`config.mk`:
```
export PLATFORM = ihp-sg13g2
export DESIGN_NAME = flash_sequencer
export DESIGN_NICKNAME = d
export VERILOG_FILES = /design/src/rtl/flash_sequencer.sv
export SDC_FILE = /design/constraint.sdc
export NUM_CORES = 1
export LEC_CHECK = 0
export BUFFER_PORTS_ARGS = -buffer_cell sg13g2_buf_2
export CAP_MARGIN = 20
export CORE_AREA = 22 22 98 101
export DETAILED_ROUTE_END_ITERATION = 16
export DIE_AREA = 0 0 120 123
export PLACE_DENSITY = 0.9
export SYNTH_ARGS = -nofsm -noshare
export SYNTH_HDL_FRONTEND = slang
export SYNTH_SLANG_ARGS = --single-unit
```
`constraint.sdc`:
```
create_clock -name clk -period 1.5 [get_ports clk]
set_input_delay 0.225 -clock clk [delete_from_list [all_inputs] [get_ports clk]]
set_output_delay 0.225 -clock clk [all_outputs]
set_load 0.05 [all_outputs]
```
`src/rtl/flash_sequencer.sv`:
```
// flash_sequencer: run controller for the bounce-flash LED datapath.
//
// Paces the flash datapath with a prescaled step enable, drives its flick
// input, and counts completed flash runs by watching its state output.
// A host requests run_cnt back-to-back runs with start, may abort with stop
// (the current run drains first), and gets a one-cycle done pulse at the end.
//
// Optional feature: define WATCHDOG_EN to add a per-run step watchdog.
// After WDOG_TICKS steps without finishing a run, it forces the end of the
// sequence and raises a sticky fault. Without the macro, fault is tied to 0.
//
// Ports:
//   clk         system clock
//   reset       synchronous active-high reset
//   start       one-cycle command: begin a sequence of run_cnt runs
//   stop        one-cycle command: abort after the current run drains
//   run_cnt     number of runs, sampled on an accepted start
//   hold        level; while in RUN it drives flick so the flash bounces back
//   flash_state state output of the flash datapath (0 = S0 idle)
//   step_en     one-cycle step enable for the flash datapath
//   flick       flick input to the flash datapath
//   busy        high in every state except IDLE
//   done        one-cycle pulse when a sequence ends
//   aborted     last sequence ended via stop (or watchdog); held until next start
//   runs_left   runs still to complete, including the current one
//   fault       sticky watchdog fault
module flash_sequencer #(
  parameter int TICK_DIV   = 4,
  parameter int DIV_W      = 16,
  parameter int WDOG_TICKS = 64
) (
  input  logic       clk,
  input  logic       reset,
  input  logic       start,
  input  logic       stop,
  input  logic [3:0] run_cnt,
  input  logic       hold,
  input  logic [3:0] flash_state,
  output logic       step_en,
  output logic       flick,
  output logic       busy,
  output logic       done,
  output logic       aborted,
  output logic [3:0] runs_left,
  output logic       fault
);

  if (TICK_DIV < 2 || TICK_DIV > 65535 || WDOG_TICKS < 2) begin : g_bad_param
    $error("flash_sequencer: TICK_DIV or WDOG_TICKS out of range");
  end

  typedef enum logic [2:0] {IDLE, ARM, RUN, DRAIN, DONE} state_t;

  localparam logic [DIV_W-1:0] DIV_MAX = DIV_W'(TICK_DIV - 1);

  state_t           state, state_d;
  logic [DIV_W-1:0] div_cnt;
  logic [3:0]       prev_state;
  logic [3:0]       runs_left_d;
  logic             aborted_d;
  logic             at_s0_step;
  logic             completion;
  logic             wdog_trip;

  assign busy       = (state != IDLE);
  assign done       = (state == DONE);
  assign step_en    = busy && (div_cnt == DIV_MAX);
  // A step taken while the datapath sits in S0: either it is about to leave
  // S0 (ARM) or it has just come back to it.
  assign at_s0_step = step_en && (flash_state == 4'd0);
  // A run is complete when a step sees S0 after a step that did not.
  assign completion = at_s0_step && (prev_state != 4'd0);

`ifdef WATCHDOG_EN
  localparam int WD_W = $clog2(WDOG_TICKS + 1);

  logic [WD_W-1:0] wdog_cnt;
  logic            in_seq;

  assign in_seq    = (state == ARM) || (state == RUN) || (state == DRAIN);
  assign wdog_trip = in_seq && step_en && (wdog_cnt == WD_W'(WDOG_TICKS - 1));

  always_ff @(posedge clk) begin
    if (reset) begin
      wdog_cnt <= '0;
      fault    <= 1'b0;
    end else begin
      // Each new run gets a fresh step budget.
      if (state_d == ARM && state != ARM)
        wdog_cnt <= '0;
      else if (in_seq && step_en)
        wdog_cnt <= wdog_cnt + WD_W'(1);
      if (wdog_trip)
        fault <= 1'b1;
    end
  end
`else
  assign wdog_trip = 1'b0;
  assign fault     = 1'b0;
`endif

  // Next-state and output decode.
  // NOTE: every variable gets a default before the case so no path leaves
  // it unassigned; otherwise synthesis infers a latch.
  always_comb begin
    state_d     = state;
    runs_left_d = runs_left;
    aborted_d   = aborted;
    flick       = 1'b0;
    case (state)
      IDLE: begin
        if (start && run_cnt != 4'd0) begin
          state_d     = ARM;
          runs_left_d = run_cnt;
          aborted_d   = 1'b0;
        end
      end
      ARM: begin
        flick = 1'b1;
        if (wdog_trip) begin
          state_d = DONE; aborted_d = 1'b1; runs_left_d = 4'd0;
        end else if (stop) begin
          aborted_d = 1'b1;
          // If the datapath is leaving S0 on this step, or is already out
          // of it, the run must drain; otherwise nothing is in flight.
          if (at_s0_step || flash_state != 4'd0) begin
            state_d = DRAIN;
          end else begin
            state_d = DONE; runs_left_d = 4'd0;
          end
        end else if (at_s0_step) begin
          state_d = RUN;
        end
      end
      RUN: begin
        flick = hold;
        if (wdog_trip) begin
          state_d = DONE; aborted_d = 1'b1; runs_left_d = 4'd0;
        end else if (stop) begin
          aborted_d = 1'b1;
          if (completion) begin
            state_d = DONE; runs_left_d = 4'd0;
          end else begin
            state_d = DRAIN;
          end
        end else if (completion) begin
          if (runs_left <= 4'd1) begin
            state_d = DONE; runs_left_d = 4'd0;
          end else begin
            state_d = ARM; runs_left_d = runs_left - 4'd1;
          end
        end
      end
      DRAIN: begin
        if (wdog_trip) begin
          state_d = DONE; aborted_d = 1'b1; runs_left_d = 4'd0;
        end else if (at_s0_step) begin
          state_d = DONE; runs_left_d = 4'd0;
        end
      end
      DONE:    state_d = IDLE;
      default: state_d = IDLE;
    endcase
  end

  // NOTE: state registers use non-blocking assignments so every flop samples
  // the pre-edge values regardless of statement order.
  always_ff @(posedge clk) begin
    if (reset) begin
      state      <= IDLE;
      div_cnt    <= '0;
      prev_state <= 4'd0;
      runs_left  <= 4'd0;
      aborted    <= 1'b0;
    end else begin
      state     <= state_d;
      runs_left <= runs_left_d;
      aborted   <= aborted_d;
      // Held at 0 in IDLE so the first step lands TICK_DIV cycles into ARM.
      div_cnt   <= (!busy || step_en) ? '0 : div_cnt + DIV_W'(1);
      if (step_en)
        prev_state <= flash_state;
    end
  end

endmodule
```
# After elaboration in Yosys (flattened, before gate mapping)
# Index checks and enable logic that the tools add are counted.
[classes]
n_addsub = 2
n_lt_le_gt_ge = 1
eq_ne = 13
n_mux = 23
n_reduce_logical = 20
[ops]
columns = ["operator", "count"]
rows = [
  ["2-to-1 mux 4 bit", 8],
  ["2-to-1 mux 3 bit", 9],
  ["adder 16 x 1 -> 16 bit, second input constant", 1],
  ["== test 16 x 2 -> 1 bit, second input constant", 1],
  ["one-hot mux 4 bit (4 select lines)", 1],
  ["nonzero test 4 bit", 4],
  ["one-hot mux 3 bit (4 select lines)", 1],
  ["!= test 2 bit, second input constant", 5],
  ["== test 3 x 2 -> 1 bit, second input constant", 2],
  ["!= test 3 bit, second input constant", 2],
  ["AND reduction 6 bit", 1],
  ["less-or-equal comparator 4 x 1 -> 1 bit, second input constant", 1],
  ["logical AND 1 bit", 4],
  ["logical NOT 4 bit", 1],
  ["one-hot mux 1 bit (2 select lines)", 2],
  ["AND reduction 4 bit", 1],
  ["OR reduction 2 bit", 2],
  ["subtractor 4 x 1 -> 4 bit, second input constant", 1],
  ["== test 3 x 1 -> 1 bit, second input constant", 1],
  ["== test 3 bit, second input constant", 1],
  ["logical NOT 3 bit", 1],
  ["AND reduction 3 bit", 1],
  ["nonzero test 3 bit", 1],
  ["logical OR 1 bit", 2],
  ["other kinds (4)", 5],
]
[word_totals]
regBits = 28
input_bits = 13
elab_cells = 64

# Logic depth before layout (Yosys ltp)
# Gate-level depths: netlist of the first run.
[logic_depth]
word_depth = 7
mapped_depth = 9
depth_no_buf = 6

# Worst setup path after synthesis of the first run
# OpenSTA, ideal clock, no wires.
[synth_timing]
path_type = "flip-flop to flip-flop"
from = "register div_cnt[14]"
to = "register prev_state[0]"
setup_ps = 126
arrival_ps = 1275
setup_slack_ps = 99
path_stages_with_launch = 6
path_buffers = 0
path_cell_list = "dfrbpq_1 > or4_1 > or4_1 > nor4_2 > nand2_1 > a21oi_1"
[synth_between]
elab_chain_len = 2
[synth_lines]
columns = ["element", "line", "rtl"]
rows = [
  ["start: declaration", "57", "logic [DIV_W-1:0] div_cnt;"],
  ["start signal: assignment", "180", "div_cnt <= (!busy || step_en) ? '0 : div_cnt + DIV_W'(1);"],
  ["== test 16 x 2 -> 1 bit", "67", "assign step_en = busy && (div_cnt == DIV_MAX);"],
  ["logical AND 1 bit", "67", ""],
  ["named net step_en", "39", "output logic step_en,"],
  ["end signal: assignment", "182", "prev_state <= flash_state;"],
  ["end: declaration", "58", "logic [3:0] prev_state;"],
]
# The timed path passes the listed nets, and every way through them passes these cells.
# A chain may end at the register's enable or synchronous reset.

# Final worst setup path of the first run
[layout_timing]
from = "register div_cnt[14]"
to = "output step_en"
[layout_between]
elab_chain_len = 2
[layout_lines]
columns = ["element", "line"]
rows = [
  ["== test 16 x 2 -> 1 bit", "67"],
  ["logical AND 1 bit", "67"],
  ["end: declaration", "39"],
]
# No other way between the ends.

==> out/results.tsv, run 1 <==
stage	metric	value	unit
cts	Max Root-Sink Buffers	2	
yosys	sequential element share of the synthesized area	0.426	
yosys	yosys warns	1	
min_path	min-delay worst type	input port to register	
drt	total detailed-routing wirelength	5900	µm
yosys	synth top area cells	dfrbpq_1 43%, nor2_1 5.9%, xnor2_1 5.0%	
setup_path	crit-path max FO	5	
grt	vias in the first global route	1612	
yosys	Cell variety after synth	32	
min_path	hold endpoint	prev_state[1]	
drt	DRC viols	0	
die	total die area	0.0148	mm²
yosys	area leader, netlist	dfrbpq_1	
setup_path	crit end category	primary output	
setup_path	R2R depth	5	
cts	clock root buffer master	buf_4	
grt	total track usage	0.0565	
placed_design	placed cell area	0.00362	mm²
die	Tapcells	0	
cts	CTS tree	built	
drt	ANT nets after route	0	
cts	htree depth	2	
die	core area	0.00573	mm²
drt	Initial DRC Count	133	
drt	Metal2 WL	3140	µm
die	row count	20	
power	Internal	0.00132	W
power	leakage power	137	nW
yosys	Mapped Area	0.00322	mm²
yosys	synthesized flop and latch total	28	
drt	Metal3 wire len	2350	µm
yosys	Synth Flop Type	dfrbpq_1	
placed_design	PortBufs	21	
layout	Post-Layout Inst Area	0.00372	mm²
grt	Overflow after GRT	0	
setup_path	slowest CP cell	or4_1	
min_path	hold path depth	3	
drt	Metal4 wire len	402	µm
setup_path	critical path class	register to primary output	
power	combinational fraction of design power	0.216	
cts	Clk Latency, worst-skew pair	190	ps
yosys	count leader, synth	dfrbpq_1	
power	Pwr Density	466	mW/mm²
sta	slew margin rel.	0.887	
power	Psw	0.000416	W
drt	wire per inst	21.9	µm
setup_path	critical path's largest stage delay	230	ps
run_status	status	finished, final reports clean	
yosys	most common library cells after synthesis	28 x dfrbpq_1, 26 x nor2_1, 17 x nand2_1	
die	Die W	120	µm
job	max_cap viols	0	
placed_design	routability-driven placement congestion ratio	0.519	
drt	Vias per Instance	6.05	
die	boundary pin count	23	
sta	count of final hold-check violations	0	
setup_path	Critical R2R Capture	runs_left[0]	
sta	Worst-Margin Slew	284	ps
layout	layout cell share with drive strength beyond 1	0.126	
setup_path	most numerous cell on the critical path	or4_1	
layout	fillcell total	314	
yosys	post-synth top area share	0.426	
sta	RSZ-0062 raised after global routing	no	
layout	area delta synth->final	15.7	%
power	Clk pwr share	0.157	
power	register share of total power	0.627	
grt	largest net degree at the start of global routing	9	
die	Die Ht	123	µm
power	Max rail drop VDD	3.95	mV
cts	Clock Sinks	28	
drt	drt pass-1 iters	4	
yosys	Synth Instances	211	
placed_design	dpl hpwl	4750	µm
layout	diode count	0	
sta	Sum Neg Setup Slack	0	ps
setup_path	critical path arrival	1190	ps
setup_path	Crit path required time	1270	ps
die	Initial Utilization	0.561	
sta	Final Critical Period	1420	ps
cts	TritonCTS Buffers	5	
grt	initial antenna violation count	0	
sta	final setup vio count	0	
sta	Slew Limit Fails	0	
drt	vias	1634	
layout	Layout Nets	285	
sta	Worst Skew	2.93	ps
power	sw frac	0.240	
grt	first-pass GRT wire length	9500	µm
yosys	Syn Area/Cell	15.2	µm²
sta	max-fanout violation count	0	
setup_path	reg2reg start	div_cnt[10]	
sta	Fmax	704	MHz
setup_path	worst path cell trace	or4_1, or4_1, nor4_2, buf_8	
cts	Clk pin slew, worst setup/hold paths	50	ps
setup_path	Worst Setup Start Kind	register	
min_path	HP Start	flash_state[1]	
sta	Final period util	0.947	
setup_path	flop2flop setup slack	120	ps
## layout by cell type, fill, tap and decap left out, types with 7 or more instances in the layout
cell type / instances
xnor2_1: 11
tiehi: 28
o21ai_1: 11
inv_1: 8
buf_2: 21
buf_1: 14
nand3_1: 13
nor2_1: 26
nand2_1: 17
a21oi_1: 16
dfrbpq_1: 27
nor3_1: 7
## layout make-up
| cell class | instances | area, µm² | area share |
|---|---|---|---|
| multi-input cells | 164 | 1710 | 0.458 |
| flip-flops and latches | 28 | 1370 | 0.369 |
| repair buffers | 36 | 316 | 0.0848 |
| tie cells | 29 | 210 | 0.0566 |
| clock buffers | 5 | 72.6 | 0.0195 |
| inverters | 8 | 43.5 | 0.0117 |
## kinds of logic (layout without fill, tap and decap cells)
| logic type | Yosys count | after routing | synth area share |
|---|---|---|---|
| flops | 28 | 28 | 0.426 |
| compound gates | 36 | 36 | 0.115 |
| other cells | 2 | 29 | 0.00451 |
| simple gates | 109 | 109 | 0.326 |
| xor+xnor | 16 | 16 | 0.0722 |
| mux | 3 | 3 | 0.0169 |
| buf+inv | 17 | 49 | 0.0389 |
## through the flow
step	hold slack (ps)	utilization	setup WS (ps)	instances	total power (W)
finish	218	0.649	80.2	270	0.00174
global route	220	0.649	4.84	270	0.00180
CTS	209	0.646	19.6	269	0.00174
detailed placement	288	0.631	138	263	0.00147
global placement	282	0.631	159	263	0.00147
floorplan	273	-	98.5	238	0.00138
## sequential cells by signal, indices dropped and copies added, names as in the netlist
signal      flops
state           3
runs_left       4
div_cnt        16
aborted         1
prev_state      4
## timing repair
action                                  in CTS  in global routing
gates resized for setup                      1                  2
pin swaps                                    1                  1
endpoints found under the setup margin       1                  1
hold buffers                                 0                  0
setup buffers                                1                  1
## power groups by stage
stage / clock network, W / logic, W / registers, W
final: 0.000272 / 0.000375 / 0.00109
after floorplan: 0 / 0.000250 / 0.00113
after global routing: 0.000304 / 0.000409 / 0.00109
after global placement: 0 / 0.000366 / 0.00110
after detailed placement: 0 / 0.000370 / 0.00110
after CTS: 0.000281 / 0.000373 / 0.00109
## critical path, delay by kind of cell (launching register included)
kind | cells | cell delay (ps)
buffers and inverters | 1 | 150
DFF | 1 | 220
and+or+nand+nor | 3 | 630
## worst max-delay path by stage
stage | from | endpoint | slack, ps | depth (start not counted)
after floorplan | div_cnt[14] | prev_state[0] | 100 | 5
after global placement | div_cnt[10] | div_cnt[10] | 160 | 6
after detailed placement | flash_state[0] | runs_left[0] | 140 | 6
after CTS | div_cnt[14] | step_en | 20 | 4
after global routing | state[0] | div_cnt[13] | 5 | 7
final | div_cnt[14] | step_en | 80 | 4
## metal layers
metal | track usage | share of wire
Metal2 | 0.147 | 0.53
Metal3 | 0.0796 | 0.40
Metal4 | 0.00785 | 0.068
Metal5 | 0 | 0
Power figures use the tool's default switching activity.
==> run 2: changes to the inputs <==
- PLACE_DENSITY: 0.9 -> 0.86
==> run 2 against run 1 <==
Compared with the run above:
- setup slack gained 22 ps
- sequential power is essentially flat
- clock power grew 3%
- fmax grew 1.6%
- hold slack lost 14 ps
- total power grew 0.47%
- critical endpoint unchanged
- largest power group unchanged
- highest routed layer unchanged
==> out/results.tsv, run 2 (synthesis gave the netlist of run 1 again) <==
stage	metric	value	unit
power	Pwr Density	466	mW/mm²
cts	Max Root-Sink Buffers	2	
setup_path	Worst Setup Start Kind	register	
drt	drt pass-1 iters	4	
layout	final core occ	0.653	
cts	htree depth	2	
setup_path	critical path arrival	1170	ps
setup_path	crit-path max FO	4	
grt	initial antenna violation count	0	
cts	Clk Latency, worst-skew pair	200	ps
cts	clock root buffer master	buf_4	
drt	Vias per Instance	6.02	
cts	TritonCTS Buffers	5	
cts	Clock Sinks	28	
layout	layout cell share with drive strength beyond 1	0.121	
grt	Overflow after GRT	0	
sta	final setup vio count	0	
sta	Fmax	715	MHz
die	Tapcells	0	
cts	Clk pin slew, worst setup/hold paths	50	ps
sta	Worst-Margin Slew	282	ps
die	row count	20	
setup_path	slowest CP cell	dfrbpq_1	
die	Die Ht	123	µm
drt	total detailed-routing wirelength	5940	µm
power	leakage power	132	nW
layout	register area	0.00137	mm²
layout	diode count	0	
setup_path	most numerous cell on the critical path	or4_1	
sta	count of final hold-check violations	0	
sta	RSZ-0062 raised after global routing	no	
sta	max-fanout violation count	0	
power	Max rail drop VDD	3.11	mV
grt	first-pass GRT wire length	9530	µm
grt	total track usage	0.0561	
drt	vias	1643	
die	total die area	0.0148	mm²
die	Initial Utilization	0.561	
drt	ANT nets after route	0	
job	max_cap viols	0	
placed_design	dpl hpwl	4680	µm
placed_design	PortBufs	21	
min_path	min-delay worst type	input port to register	
setup_path	worst path cell trace	or4_1, or4_1, nor4_2, buf_8	
layout	area of the multi-input gates	0.00171	mm²
drt	wire per inst	21.8	µm
layout	Largest register FFs	16	
sta	Final Critical Period	1400	ps
drt	DRC viols	0	
drt	Initial DRC Count	82	
sta	Final period util	0.932	
setup_path	critical path class	register to primary output	
layout	largest reg by FF count	div_cnt	
die	Die W	120	µm
die	boundary pin count	23	
layout	area delta synth->final	16.3	%
sta	Slew Limit Fails	0	
sta	slew margin rel.	0.888	
sta	Worst Skew	6.28	ps
layout	most frequent cells in the layout	28 x dfrbpq_1, 28 x tiehi, 26 x nor2_1	
grt	largest net degree at the start of global routing	9	
grt	vias in the first global route	1645	
setup_path	critical path's largest stage delay	220	ps
cts	CTS tree	built	
layout	Layout Nets	288	
setup_path	crit end category	primary output	
setup_path	Crit path required time	1270	ps
layout	fillcell total	332	
sta	Sum Neg Setup Slack	0	ps
run_status	status	finished, final reports clean	
layout	top flop regs	div_cnt (16), prev_state (4), runs_left (4)	
placed_design	routability-driven placement congestion ratio	0.505	
die	core area	0.00573	mm²
[run 2: report_power, final]
group,total (W),internal (W),switching (W)
sequential,0.00109,0.00106,0.0000307
clock,0.000279,0.000124,0.000155
combinational,0.000376,0.000138,0.000239
[run 2: area by class of cell]
| type | count | area share |
|---|---|---|
| Multi-Input combinational cell | 164 | 0.456 |
| Sequential cell | 28 | 0.367 |
| Timing Repair Buffer | 39 | 0.0902 |
| Tie cell | 29 | 0.0563 |
| Inverter | 8 | 0.0116 |
| Clock buffer | 5 | 0.0194 |
[run 2: worst paths after layout]
path	start	to	slack [ps]	cells past startpoint
worst max-delay path	div_cnt[13]	step_en	100	4
worst max register to register	div_cnt[11]	div_cnt[10]	130	6
worst min-delay path	reset	prev_state[0]	200	2
worst min register to register	prev_state[1]	prev_state[1]	300	2
[run 2: critical path, delay by kind of cell (launching register included)]
family / cells / cell delay, ps
DFF: 1 / 220
buffers and inverters: 1 / 140
and+or+nand+nor: 3 / 620
[run 2: metal layers]
metal / GRT usage / up-vias / wire length [µm]
Metal1: - / 873 / -
Metal3: 0.0803 / 29 / 2430
Metal2: 0.149 / 741 / 3360
Metal4: 0.00251 / 0 / 144
Metal5: 0 / - / 0
[run 2: metrics by stage]
step                      setup slack (ps)  power, W  cell area [µm²]  hold WS [ps]  cells
final                                  102   0.00174             3740           204    273
after global routing                  16.6   0.00181             3740           203    273
after CTS                             2.82   0.00175             3710           197    271
after detailed placement               129   0.00147             3640           294    266
after global placement                 157   0.00147             3640           284    266
after floorplan                       98.5   0.00138             3410           273    238
[run 2: timing repair]
item | CTS | global route
setup buffers | 0 | 2
endpoints found under the setup margin | 0 | 1
gates resized for setup | 0 | 2
hold buffers | 0 | 0
